`config.mk`:
```
export PLATFORM = asap7
export DESIGN_NAME = intc_prio
export DESIGN_NICKNAME = d
export VERILOG_FILES = /design/src/rtl/intc_pkg.sv /design/src/rtl/prio_enc.sv /design/src/rtl/intc_prio.sv
export SDC_FILE = /design/constraint.sdc
export NUM_CORES = 1
export LEC_CHECK = 0
export BUFFER_PORTS_ARGS = -buffer_cell BUFx2_ASAP7_75t_R
export CAP_MARGIN = 25
export CORE_AREA = 1 1 7.1 7.3
export CORNER = WC
export CTS_CLUSTER_SIZE = 40
export DETAILED_ROUTE_END_ITERATION = 6
export DIE_AREA = 0 0 8.1 8.3
export HOLD_SLACK_MARGIN = 10.0
export PLACE_DENSITY = 0.77
export SLEW_MARGIN = 40
export SYNTH_ARGS = -nofsm -noshare
export SYNTH_HDL_FRONTEND = slang
export SYNTH_SLANG_ARGS = --single-unit
```
`constraint.sdc`:
```
# times in ps, capacitances in fF
create_clock -name clk -period 410 [get_ports clk]
set_input_delay 20.5 -clock clk [delete_from_list [all_inputs] [get_ports clk]]
set_output_delay 20.5 -clock clk [all_outputs]
set_load 0.5 [all_outputs]
```
`src/rtl/intc_pkg.sv`:
```
// Shared types for the prioritised interrupt controller: FSM state encoding
// and the vector-address helper.
package intc_pkg;

   typedef enum logic [1:0] {
      IDLE = 2'd0,
      REQ  = 2'd1,
      SERV = 2'd2
   } state_t;

   // The caller keeps only the low VEC_W bits, which gives modulo-2^VEC_W wrap.
   function automatic logic [31:0] vec_addr(input logic [31:0] base,
                                            input logic [31:0] stride,
                                            input logic [31:0] idx);
      return base + idx * stride;
   endfunction

endpackage

```
`src/rtl/prio_enc.sv`:
```
// Lowest-index-first priority encoder: vld flags any set request bit, and idx
// is the position of the lowest set bit.
module prio_enc #(
   parameter int N  = 4,
   parameter int IW = 3
) (
   input  logic [N-1:0]  req,
   output logic          vld,
   output logic [IW-1:0] idx
);

   always_comb begin
      vld = 1'b0;
      idx = '0;
      for (int i = N - 1; i >= 0; i--) begin
         if (req[i]) begin
            vld = 1'b1;
            idx = IW'(i);
         end
      end
   end

endmodule

```
`src/rtl/intc_prio.sv`:
```
// Prioritised interrupt controller: edge-captured pending bits, masking,
// fixed-priority grant and in-service tracking. Preemption by a
// higher-priority channel is enabled when INTC_NESTING_EN is defined.
module intc_prio
   import intc_pkg::*;
#(
   parameter int               N_IRQ      = 4,
   parameter int               VEC_W      = 10,
   parameter logic [VEC_W-1:0] VEC_BASE   = 10'b1101100000,
   parameter int               VEC_STRIDE = 8,
   parameter int               ID_W       = $clog2(N_IRQ + 1)
) (
   input  logic             clk,
   input  logic             reset,
   input  logic [N_IRQ-1:0] irq,
   input  logic [N_IRQ-1:0] mask,
   input  logic             e_interrupt,
   input  logic             ack,
   input  logic             iret,
   output logic [ID_W-1:0]  ir_attended,
   output logic [VEC_W-1:0] dir_sal_in,
   output logic [N_IRQ-1:0] in_service
);

`ifdef INTC_NESTING_EN
   localparam bit NEST = 1'b1;
`else
   localparam bit NEST = 1'b0;
`endif

   state_t           state;
   logic [N_IRQ-1:0] irq_q;
   logic [N_IRQ-1:0] pending;
   logic [ID_W-1:0]  gnt;

   logic [N_IRQ-1:0] cand;
   logic             c_vld;
   logic [ID_W-1:0]  c_idx;
   logic             s_vld;
   logic [ID_W-1:0]  s_idx;
   logic [N_IRQ-1:0] gnt_oh;
   logic [N_IRQ-1:0] s_oh;
   logic [N_IRQ-1:0] clr;
   logic [31:0]      vec_full;
   logic             preempt;

   assign cand = pending & mask & {N_IRQ{e_interrupt}};

   prio_enc #(.N(N_IRQ), .IW(ID_W)) u_cand_enc (
      .req (cand),
      .vld (c_vld),
      .idx (c_idx)
   );

   prio_enc #(.N(N_IRQ), .IW(ID_W)) u_serv_enc (
      .req (in_service),
      .vld (s_vld),
      .idx (s_idx)
   );

   assign gnt_oh   = N_IRQ'(1) << gnt;
   assign s_oh     = N_IRQ'(1) << s_idx;
   assign clr      = (state == REQ && ack) ? gnt_oh : '0;
   assign vec_full = vec_addr(32'(VEC_BASE), 32'(VEC_STRIDE), 32'(c_idx));
   // Only a strictly higher-priority channel may interrupt a running handler.
   assign preempt  = NEST && c_vld && (c_idx < s_idx);

   always_ff @(posedge clk or posedge reset) begin
      if (reset) begin
         state       <= IDLE;
         irq_q       <= '0;
         pending     <= '0;
         in_service  <= '0;
         gnt         <= '0;
         ir_attended <= '0;
         dir_sal_in  <= '0;
      end else begin
         irq_q   <= irq;
         // A fresh edge on the channel being acknowledged stays pending.
         pending <= (pending & ~clr) | (irq & ~irq_q);
         case (state)
            IDLE: begin
               if (c_vld) begin
                  state       <= REQ;
                  gnt         <= c_idx;
                  ir_attended <= c_idx + ID_W'(1);
                  dir_sal_in  <= VEC_W'(vec_full);
               end
            end
            REQ: begin
               if (ack) begin
                  state       <= SERV;
                  in_service  <= in_service | gnt_oh;
                  ir_attended <= '0;
                  dir_sal_in  <= '0;
               end else if (!e_interrupt || !(|(mask & gnt_oh))) begin
                  state       <= (NEST && |in_service) ? SERV : IDLE;
                  ir_attended <= '0;
                  dir_sal_in  <= '0;
               end
            end
            SERV: begin
               if (iret && s_vld) begin
                  in_service <= in_service & ~s_oh;
                  state      <= (NEST && |(in_service & ~s_oh)) ? SERV : IDLE;
               end else if (preempt) begin
                  state       <= REQ;
                  gnt         <= c_idx;
                  ir_attended <= c_idx + ID_W'(1);
                  dir_sal_in  <= VEC_W'(vec_full);
               end
            end
            default: state <= IDLE;
         endcase
      end
   end

endmodule

```
* Word level (Yosys, flattened, before mapping)
Index checks and enable logic that the tools add are counted.
** Operators by class
- Reductions and logical operators :: 13
- Shift operators :: 2
- Bitwise operators :: 11
- Equality and inequality tests :: 6
- $add $sub $neg :: 2
- Mux-type cells :: 33
** Operator list (count)
- 2-to-1 mux 10 bit :: 3
- AND 4 bit :: 6
- 2-to-1 mux 2 bit :: 12
- case mux 10 bit (2 select lines) :: 1
- 2-to-1 mux 4 bit :: 3
- inverter 4 bit :: 3
- adder 10 x 6 -> 10 bit, first input constant :: 1
- 2-to-1 mux 3 bit :: 3
- AND reduction 3 bit :: 3
- 2-to-1 mux 1 bit :: 8
- bitwise OR 4 bit :: 2
- case mux 4 bit (2 select lines) :: 1
- << shifter 1 x 3 -> 4 bit, first input constant :: 2
- inequality test 2 bit, second input constant :: 3
- case mux 2 bit (3 select lines) :: 1
- case mux 3 bit (2 select lines) :: 1
- nonzero test 2 bit :: 2
- OR reduction 4 bit :: 1
- adder 3 x 1 -> 3 bit, second input constant :: 1
- inequality test 3 x 2 -> 1 bit, second input constant :: 1
- equality test 2 x 1 -> 1 bit, second input constant :: 1
- equality test 2 bit, second input constant :: 1
- logical AND 1 bit :: 2
- zero test 1 bit :: 2
- other kinds (3) :: 3
** Word-level totals
- Input port bits :: 13
- Register bits :: 30

* Logic depth before layout (Yosys ltp)
Gate-level depths: netlist (run 1).
- Depth after elaboration :: 9
- Gate-level depth with buffers :: 7
- Depth with buffers taken out :: 5

* Hierarchy
Synthesis (run 1) repeated with hierarchy kept, for this count alone.
** Unflattened totals
- Cell total of the unflattened synthesis :: 136
- Area, all modules :: 19.071 um2
** By module, submodules not included
- intc_prio :: seq. area each 9.477 um2, cells each 120, instances 1, area each 17.729 um2
- prio_enc :: seq. area each 0.000 um2, cells each 8, instances 2, area each 0.671 um2

* Worst setup path before layout (run 1)
Ideal clock, no wire load.
- Kind :: flip-flop to flip-flop
- From :: reg gnt[0]
- To :: reg ir_attended[0]
- Cell stages (with the launch flop) :: 7
- Path slack :: -5.2 ps
- Arrival time :: 375.0 ps
- Library setup time :: 40.2 ps
- Path through :: DFFASRHQNx1 INVx1 OA211x2 OR5x1 OA211x2 BUFx6f OAI22x1
** Between the ends
- Longest elaborated chain between the ends :: 7
** Ends and longest elaborated chain
- from (decl) :: line intc_prio.sv:34 : logic [ID_W-1:0] gnt;
- from (signal assigned) :: line intc_prio.sv:85 : gnt <= c_idx;
- from (signal assigned) :: line intc_prio.sv:108 : gnt <= c_idx;
- << shifter 1 x 3 -> 4 bit :: line intc_prio.sv:61 : assign gnt_oh = N_IRQ'(1) << gnt;
- AND 4 bit :: line intc_prio.sv:96 : end else if (!e_interrupt || !(|(mask & gnt_oh))) begin
- OR reduction 4 bit :: line intc_prio.sv:96
- zero test 1 bit :: line intc_prio.sv:96
- logical OR 1 bit :: line intc_prio.sv:96
- inequality test 3 x 2 -> 1 bit (no source line)
- AND reduction 3 bit (no source line)
- to (signal assigned) :: line intc_prio.sv:86 : ir_attended <= c_idx + ID_W'(1);
- to (signal assigned) :: line intc_prio.sv:109 : ir_attended <= c_idx + ID_W'(1);
- to (decl) :: line intc_prio.sv:20 : output logic [ID_W-1:0] ir_attended,
Every way passes these cells.
A chain may end at the register's enable or synchronous reset.

* Worst setup path in the final report (run 1)
- From :: reg gnt[1]
- To :: reg ir_attended[2]
Same word-level chain as after synthesis.

==> impl_metrics.py, run 1 <==
metrics = {
    "status": {
        "status": "finished with violations",
        "violations": "negative setup slack",
    },
    "critical_path": {
        "crit_path_end_kind": "register",
        "critPathLaunchType": "register",
        "path_delay_family": "compound AO/OA/AOI/OAI gates",
        "path_class": "reg2reg",
        "crit_fanout": 6,
        "cp.required_ps": 452,
        "reg2reg_depth": 5,
        "arrival_ps": 454,
        "crit_top_cell": "OA211x2",
        "crit_chain": "NAND2x1, OA211x2, OR5x1, OA211x2, OAI22x1",
        "path_depth": 5,
        "critPathBufInv": 0,
        "critPathMaxStageDelay_ps": 124,
        "crit_slowest_cell": "DFFASRHQNx1",
    },
    "detailed_routing": {
        "m4WireLength_um": 25,
        "vias": 1187,
        "route.detailed.drc": 0,
        "drt-m2-wl_um": 105,
        "routed_wl_um": 309,
        "drtIter0Drc": 13,
        "wl_per_cell_um": 1.36,
        "top_layer_used": "M5",
        "ant_nets": 0,
        "routed_via_density": 5.23,
        "wl_m3_um": 165,
        "drt_pre_antenna_iters": 2,
    },
    "worst_hold_path": {
        "holdPathStages": 4,
        "min_path_type": "in2reg",
    },
    "cts": {
        "cts_root_buf": "BUFx2",
        "cts_buffer_depth": 2,
        "cts.reportedPaths.clkPinSlew_ps": 63,
        "cts.sinks": 22,
        "h-tree-depth": 1,
        "clkLatencyLatePin_ps": 73,
        "cts_tree": "done",
        "cts_buffers": 3,
        "cts-resized-gates": 0,
    },
    "power": {
        "power_leakage_nw": 190,
        "sequentialPowerShare_pct": 45.7,
        "p_total_mw": 0.174,
        "clockPowerShare_pct": 13.0,
        "p_switching_mw": 0.0641,
        "combPwrFrac_pct": 41.4,
        "swShare_pct": 36.8,
        "vdd_drop_max_mv": 2.41,
        "pwr_density_cell_nw_per_um2": 8110,
        "p_int_mw": 0.110,
    },
    "grt": {
        "grt_max_degree": 17,
        "grt-ovfl-total": 0,
        "grt_pass1_wl_um": 514,
        "grt_pass1_vias": 1195,
        "grtUsageTotal_pct": 6.03,
    },
    "timing": {
        "period_share_pct": 100,
        "rsz0062_at_grt": "yes",
        "slew_viol_final": 0,
        "maxSlewHeadroom_pct": 67.8,
        "holdWs_ps": 16.6,
        "tns_ps": -1.81,
        "worstMarginPinSlew_ps": 103,
        "setup_viol": 1,
        "finalClockSkew_ps": 8.67,
        "min_period_ps": 412,
        "hold_viol": 0,
        "setup_slack_ps": -1.81,
        "fmax_mhz": 2430,
    },
    "cells_and_area": {
        "nets": 195,
        "regArea_um2": 8.34,
        "areaGrowthSynthToFinish_pct": 35.9,
        "drive_gt1_share_pct": 36.5,
        "diodes": 0,
        "postLayoutCellArea_um2": 21.5,
        "fillers": 227,
        "multi_input_area_um2": 5.37,
    },
    "logic_synthesis": {
        "ys_warn_count": 1,
        "ys_seq_area_share_pct": 52.7,
        "synth.distinct_cells": 22,
        "syn_inst": 110,
        "syn_avg_cell_area_um2": 0.144,
        "synth_seq_cells": 22,
        "synth_area_um2": 15.8,
    },
    "place": {
        "dpl.hpwl_um": 238,
        "placed_area_um2": 19.6,
        "gp_congestion": 0.486,
        "port-buffer-count": 25,
    },
    "floorplan": {
        "die_w_um": 8.10,
        "initial_core_util_pct": 42.1,
        "coreArea_um2": 37.6,
        "die_area_um2": 67.2,
        "die_h_um": 8.30,
        "rows": 23,
        "num_io_pins": 30,
    },
    "run": {
        "cap_violations": 0,
    },
}
Yosys cell counts:
| cell | n | area share [%] |
|---|---|---|
| NOR3x1 | 1 | 1.0 |
| INVx1 | 28 | 7.7 |
| OAI21x1 | 6 | 4.4 |
| TIELOx1 | 1 | 0.28 |
| DFFASRHQNx1 | 22 | 53 |
| OR3x1 | 4 | 2.2 |
| AO22x1 | 7 | 5.8 |
| OAI22x1 | 2 | 1.8 |
| AND4x1 | 1 | 0.65 |
| AND2x2 | 2 | 1.1 |
| BUFx6f | 2 | 1.8 |
| OR4x1 | 1 | 0.65 |
| OA211x2 | 5 | 3.7 |
| AND3x1 | 5 | 2.8 |
| AOI22x1 | 2 | 1.8 |
| OR5x1 | 1 | 0.74 |
| AO21x1 | 2 | 1.1 |
| BUFx2 | 7 | 3.2 |
| TIEHIx1 | 1 | 0.28 |
| NAND2x1 | 6 | 3.3 |
| AOI21x1 | 2 | 1.5 |
| OA21x2 | 2 | 1.3 |
routing by layer:
metal / vias up / GRT usage [%]
M1: 467 / -
M2: 645 / 11.3
M3: 58 / 13.7
M4: 17 / 2.13
M5: 0 / 2.17
M6: 0 / 0
M7: - / 0
registers in the layout (all words and copies together), names as in the netlist:
register     flops
in_service       4
gnt              2
state            2
ir_attended      3
dir_sal_in       3
irq_q            4
pending          4
cells in the final DEF (no fill, tap or decap), types with 2 or more instances in the layout:
cell / n
AND2x2: 2
AND3x1: 5
AO21x1: 2
AO22x1: 7
AOI21x1: 2
AOI22x1: 2
BUFx2: 55
DFFASRHQNx1: 22
INVx1: 27
NAND2x1: 6
OA211x2: 5
OA21x2: 2
OAI21x1: 6
OAI22x1: 2
OR3x1: 4
TIEHIx1: 22
TIELOx1: 4
worst paths after layout:
kind                                      from  slack [ps]              to
worst max-delay path                    gnt[1]          -2  ir_attended[2]
worst min-delay path                    irq[0]          17        irq_q[0]
worst max register to register          gnt[1]          -2  ir_attended[2]
max in group asynchronous                reset         269      pending[1]
worst min register to register  ir_attended[1]          82  ir_attended[1]
min in group asynchronous                reset          37      pending[3]
cell type report:
type / count / area share, %
Multi-Input combinational cell: 49 / 24.9
Timing Repair Buffer: 52 / 17.6
Tap cell: 46 / 6.24
Clock buffer: 3 / 1.02
Sequential cell: 22 / 38.8
Inverter: 28 / 5.76
Clock inverter: 1 / 0.339
Tie cell: 26 / 5.29
kinds of logic (layout without fill, tap and decap cells):
family	after synthesis	after routing	synth area share, %
AOI/OAI and AO/OA	28	28	21.5
buffers and inverters	37	84	12.8
DFF	22	22	52.7
other	2	26	0.553
and+or+nand+nor	21	21	12.4
through the flow:
stage / cells / utilization (%) / setup WS [ps]
2_1_floorplan: 134 / - / -1.15
3_3_place_gp: 201 / 52.2 / 7.68
3_5_place_dp: 201 / 52.2 / -1.44
4_1_cts: 224 / 56.7 / -2.04
5_1_grt: 227 / 57.3 / -6.30
6_report: 227 / 57.3 / -1.81
power groups by stage:
stage	clock network, mW	logic (mW)	registers [mW]
after floorplan	0	0.0531	0.0794
after global placement	0	0.0652	0.0810
after detailed placement	0	0.0661	0.0816
after CTS	0.0230	0.0708	0.0799
after global routing	0.0244	0.0764	0.0811
final	0.0226	0.0722	0.0796
worst reg2reg max path: stages (launching register included):
cell	delay, ps
DFFASRHQNx1	124
NAND2x1	22
OA211x2	54
OR5x1	77
OA211x2	78
OAI22x1	28
what timing repair did:
action	CTS	global route
setup endpoints to repair	5	5
hold buffers	18	1
endpoints found under the hold margin	27	3
setup buffers	1	2
pin swaps	1	1
Power figures use the tool's default switching activity.
==> run 2, diff against run 1 <==
--- a/config.mk
+++ b/config.mk
@@ -7,13 +7,17 @@
 export LEC_CHECK = 0
 export BUFFER_PORTS_ARGS = -buffer_cell BUFx2_ASAP7_75t_R
 export CAP_MARGIN = 25
-export CORE_AREA = 1 1 7.1 7.3
+export CELL_PAD_IN_SITES_DETAIL_PLACEMENT = 0
+export CELL_PAD_IN_SITES_GLOBAL_PLACEMENT = 2
+export CORE_AREA = 1 1 8.3 8.5
 export CORNER = WC
 export CTS_CLUSTER_SIZE = 40
 export DETAILED_ROUTE_END_ITERATION = 6
-export DIE_AREA = 0 0 8.1 8.3
+export DIE_AREA = 0 0 9.3 9.5
 export HOLD_SLACK_MARGIN = 10.0
-export PLACE_DENSITY = 0.77
+export PLACE_DENSITY = 0.81
+export RECOVER_POWER = 50
+export SKIP_LAST_GASP = 1
 export SLEW_MARGIN = 40
 export SYNTH_ARGS = -nofsm -noshare
 export SYNTH_HDL_FRONTEND = slang
==> run 2 against run 1 <==
Effect of this change: the run now ends clean; sequential power decreased by 2%; clock skew decreased by 2.4 ps; hold slack improved by 2.8 ps; clock power increased by 20%; critical endpoint unchanged; setup slack improved by 4.9 ps; routed wire length decreased by 3.6%; critical path depth unchanged.
==> impl_metrics.py, run 2 (synthesized netlist as in run 1, its figures left out) <==
metrics = {
    "cts": {
        "h-tree-depth": 1,
        "cts_root_buf": "BUFx2",
        "cts-resized-gates": 0,
        "cts_tree": "done",
        "cts_buffer_depth": 2,
        "clkLatencyLatePin_ps": 70,
        "cts_buffers": 3,
        "cts.sinks": 22,
        "cts.reportedPaths.clkPinSlew_ps": 57,
    },
    "critical_path": {
        "timing.rr.start": "gnt[1]",
        "path_class": "reg2reg",
        "rr_endpoint": "ir_attended[2]",
        "cp.required_ps": 450,
        "rrSetupSlack_ps": 3,
        "arrival_ps": 447,
        "critPathLaunchType": "register",
        "crit_fanout": 6,
        "crit_path_end_kind": "register",
        "reg2reg_depth": 5,
    },
    "floorplan": {
        "die_w_um": 9.30,
        "initial_core_util_pct": 30.0,
        "rows": 27,
        "die_area_um2": 88.4,
        "num_io_pins": 30,
        "die_h_um": 9.50,
        "coreArea_um2": 52.8,
    },
    "worst_hold_path": {
        "holdPathStages": 4,
        "holdPathEnd": "ir_attended[0]",
        "min_from": "mask[0]",
        "min_path_type": "in2reg",
    },
    "power": {
        "clockPowerShare_pct": 15.2,
        "pwr_density_cell_nw_per_um2": 8210,
        "p_total_mw": 0.178,
        "vdd_drop_max_mv": 1.58,
        "p_int_mw": 0.115,
        "power_leakage_nw": 190,
        "p_switching_mw": 0.0626,
        "sequentialPowerShare_pct": 43.7,
        "combPwrFrac_pct": 41.1,
        "swShare_pct": 35.2,
    },
    "timing": {
        "min_period_ps": 407,
        "worstMarginPinSlew_ps": 146,
        "holdWs_ps": 19.4,
        "finalClockSkew_ps": 6.25,
        "maxSlewHeadroom_pct": 54.4,
        "period_share_pct": 99.3,
        "hold_viol": 0,
        "setup_viol": 0,
        "fmax_mhz": 2460,
        "slew_viol_final": 0,
        "rsz0062_at_grt": "yes",
        "setup_slack_ps": 3.05,
    },
    "grt": {
        "grt-ovfl-total": 0,
        "grt_pass1_wl_um": 489,
        "grtUsageTotal_pct": 4.24,
        "grt_pass1_vias": 1151,
        "grt_max_degree": 23,
    },
    "place": {
        "dpl.hpwl_um": 246,
        "gp_congestion": 0.505,
        "port-buffer-count": 25,
        "placed_area_um2": 19.8,
        "place_ws_ps": 4.36,
    },
    "detailed_routing": {
        "route.detailed.drc": 0,
        "vias": 1125,
        "routed_via_density": 4.83,
        "ant_nets": 0,
        "wl_per_cell_um": 1.28,
        "drt_pre_antenna_iters": 2,
        "drtIter0Drc": 5,
        "routed_wl_um": 298,
    },
    "run": {
        "cap_violations": 0,
    },
    "cells_and_area": {
        "diodes": 0,
        "layout_commonest_cell": "BUFx2",
        "fillers": 282,
        "multi_input_area_um2": 5.37,
        "postLayoutCoreUtil_pct": 41.1,
        "areaGrowthSynthToFinish_pct": 37.1,
        "postLayoutCellArea_um2": 21.7,
        "nets": 193,
        "drive_gt1_share_pct": 35.2,
        "regArea_um2": 8.34,
        "reg_top3": "in_service: 4 flops, irq_q: 4 flops, pending: 4 flops",
        "final_cell_mix": "53 x BUFx2, 28 x INVx1, 22 x DFFASRHQNx1, 22 x TIEHIx1, 7 x AO22x1",
    },
    "status": {
        "status": "finished clean",
    },
}
## run 2: changes by cell type in the layout (fill, tap and decap cells not counted)
cell   before  now
INVx1      27   28
INVx2       1    0
INVx3       1    0
BUFx2      55   53
BUFx8       0    1
## run 2: worst max path at each step
stage,start,to,slack (ps),cells past startpoint
2_1_floorplan,gnt[1],ir_attended[0],-1,7
3_3_place_gp,gnt[1],ir_attended[0],11,5
3_5_place_dp,gnt[1],ir_attended[2],4,5
4_1_cts,gnt[1],ir_attended[2],5,5
5_1_grt,gnt[1],ir_attended[2],-6,5
6_report,gnt[1],ir_attended[2],3,5
## run 2: what timing repair did
action / 4_1_cts / 5_1_grt
setup buffers: 2 / 1
setup endpoints to repair: 1 / 5
pin swaps: 2 / 2
cloned: 0 / 0
hold endpoints to repair: 34 / 0
hold buffers: 17 / 0
## run 2: area by class of cell
cell class / instances / share of cell area (%)
Sequential cell: 22 / 38.5
Multi-Input combinational cell: 49 / 24.7
Tie cell: 26 / 5.25
Tap cell: 54 / 7.26
Inverter: 28 / 5.65
Clock buffer: 4 / 1.82
Timing Repair Buffer: 50 / 16.8
## run 2: per-stage QoR
| stage | setup TNS (ps) | cells |
|---|---|---|
| after global placement | 0 | 209 |
| final | 0 | 233 |
| after global routing | -7.72 | 233 |
| after CTS | 0 | 232 |
| after detailed placement | 0 | 209 |
| after floorplan | -2.31 | 134 |
## run 2: critical path, stage by stage (launching register included)
cell and delay (ps):
DFFASRHQNx1 120, NAND2x1 20, OA211x2 55, OR5x1 77, OA211x2 77, OAI22x1 27
## run 2: metal layers
metal  wire (um)  track usage [%]
M5            12             1.03
M2           111             8.22
M6             0                0
M3           148             9.64
M7             0                0
M4            25             1.52
## run 2: power groups by stage
stage / logic (mW) / registers (mW) / clock network (mW)
after floorplan: 0.0531 / 0.0794 / 0
after global placement: 0.0687 / 0.0792 / 0
after detailed placement: 0.0695 / 0.0796 / 0
after CTS: 0.0739 / 0.0780 / 0.0281
after global routing: 0.0781 / 0.0792 / 0.0289
final: 0.0732 / 0.0777 / 0.0271
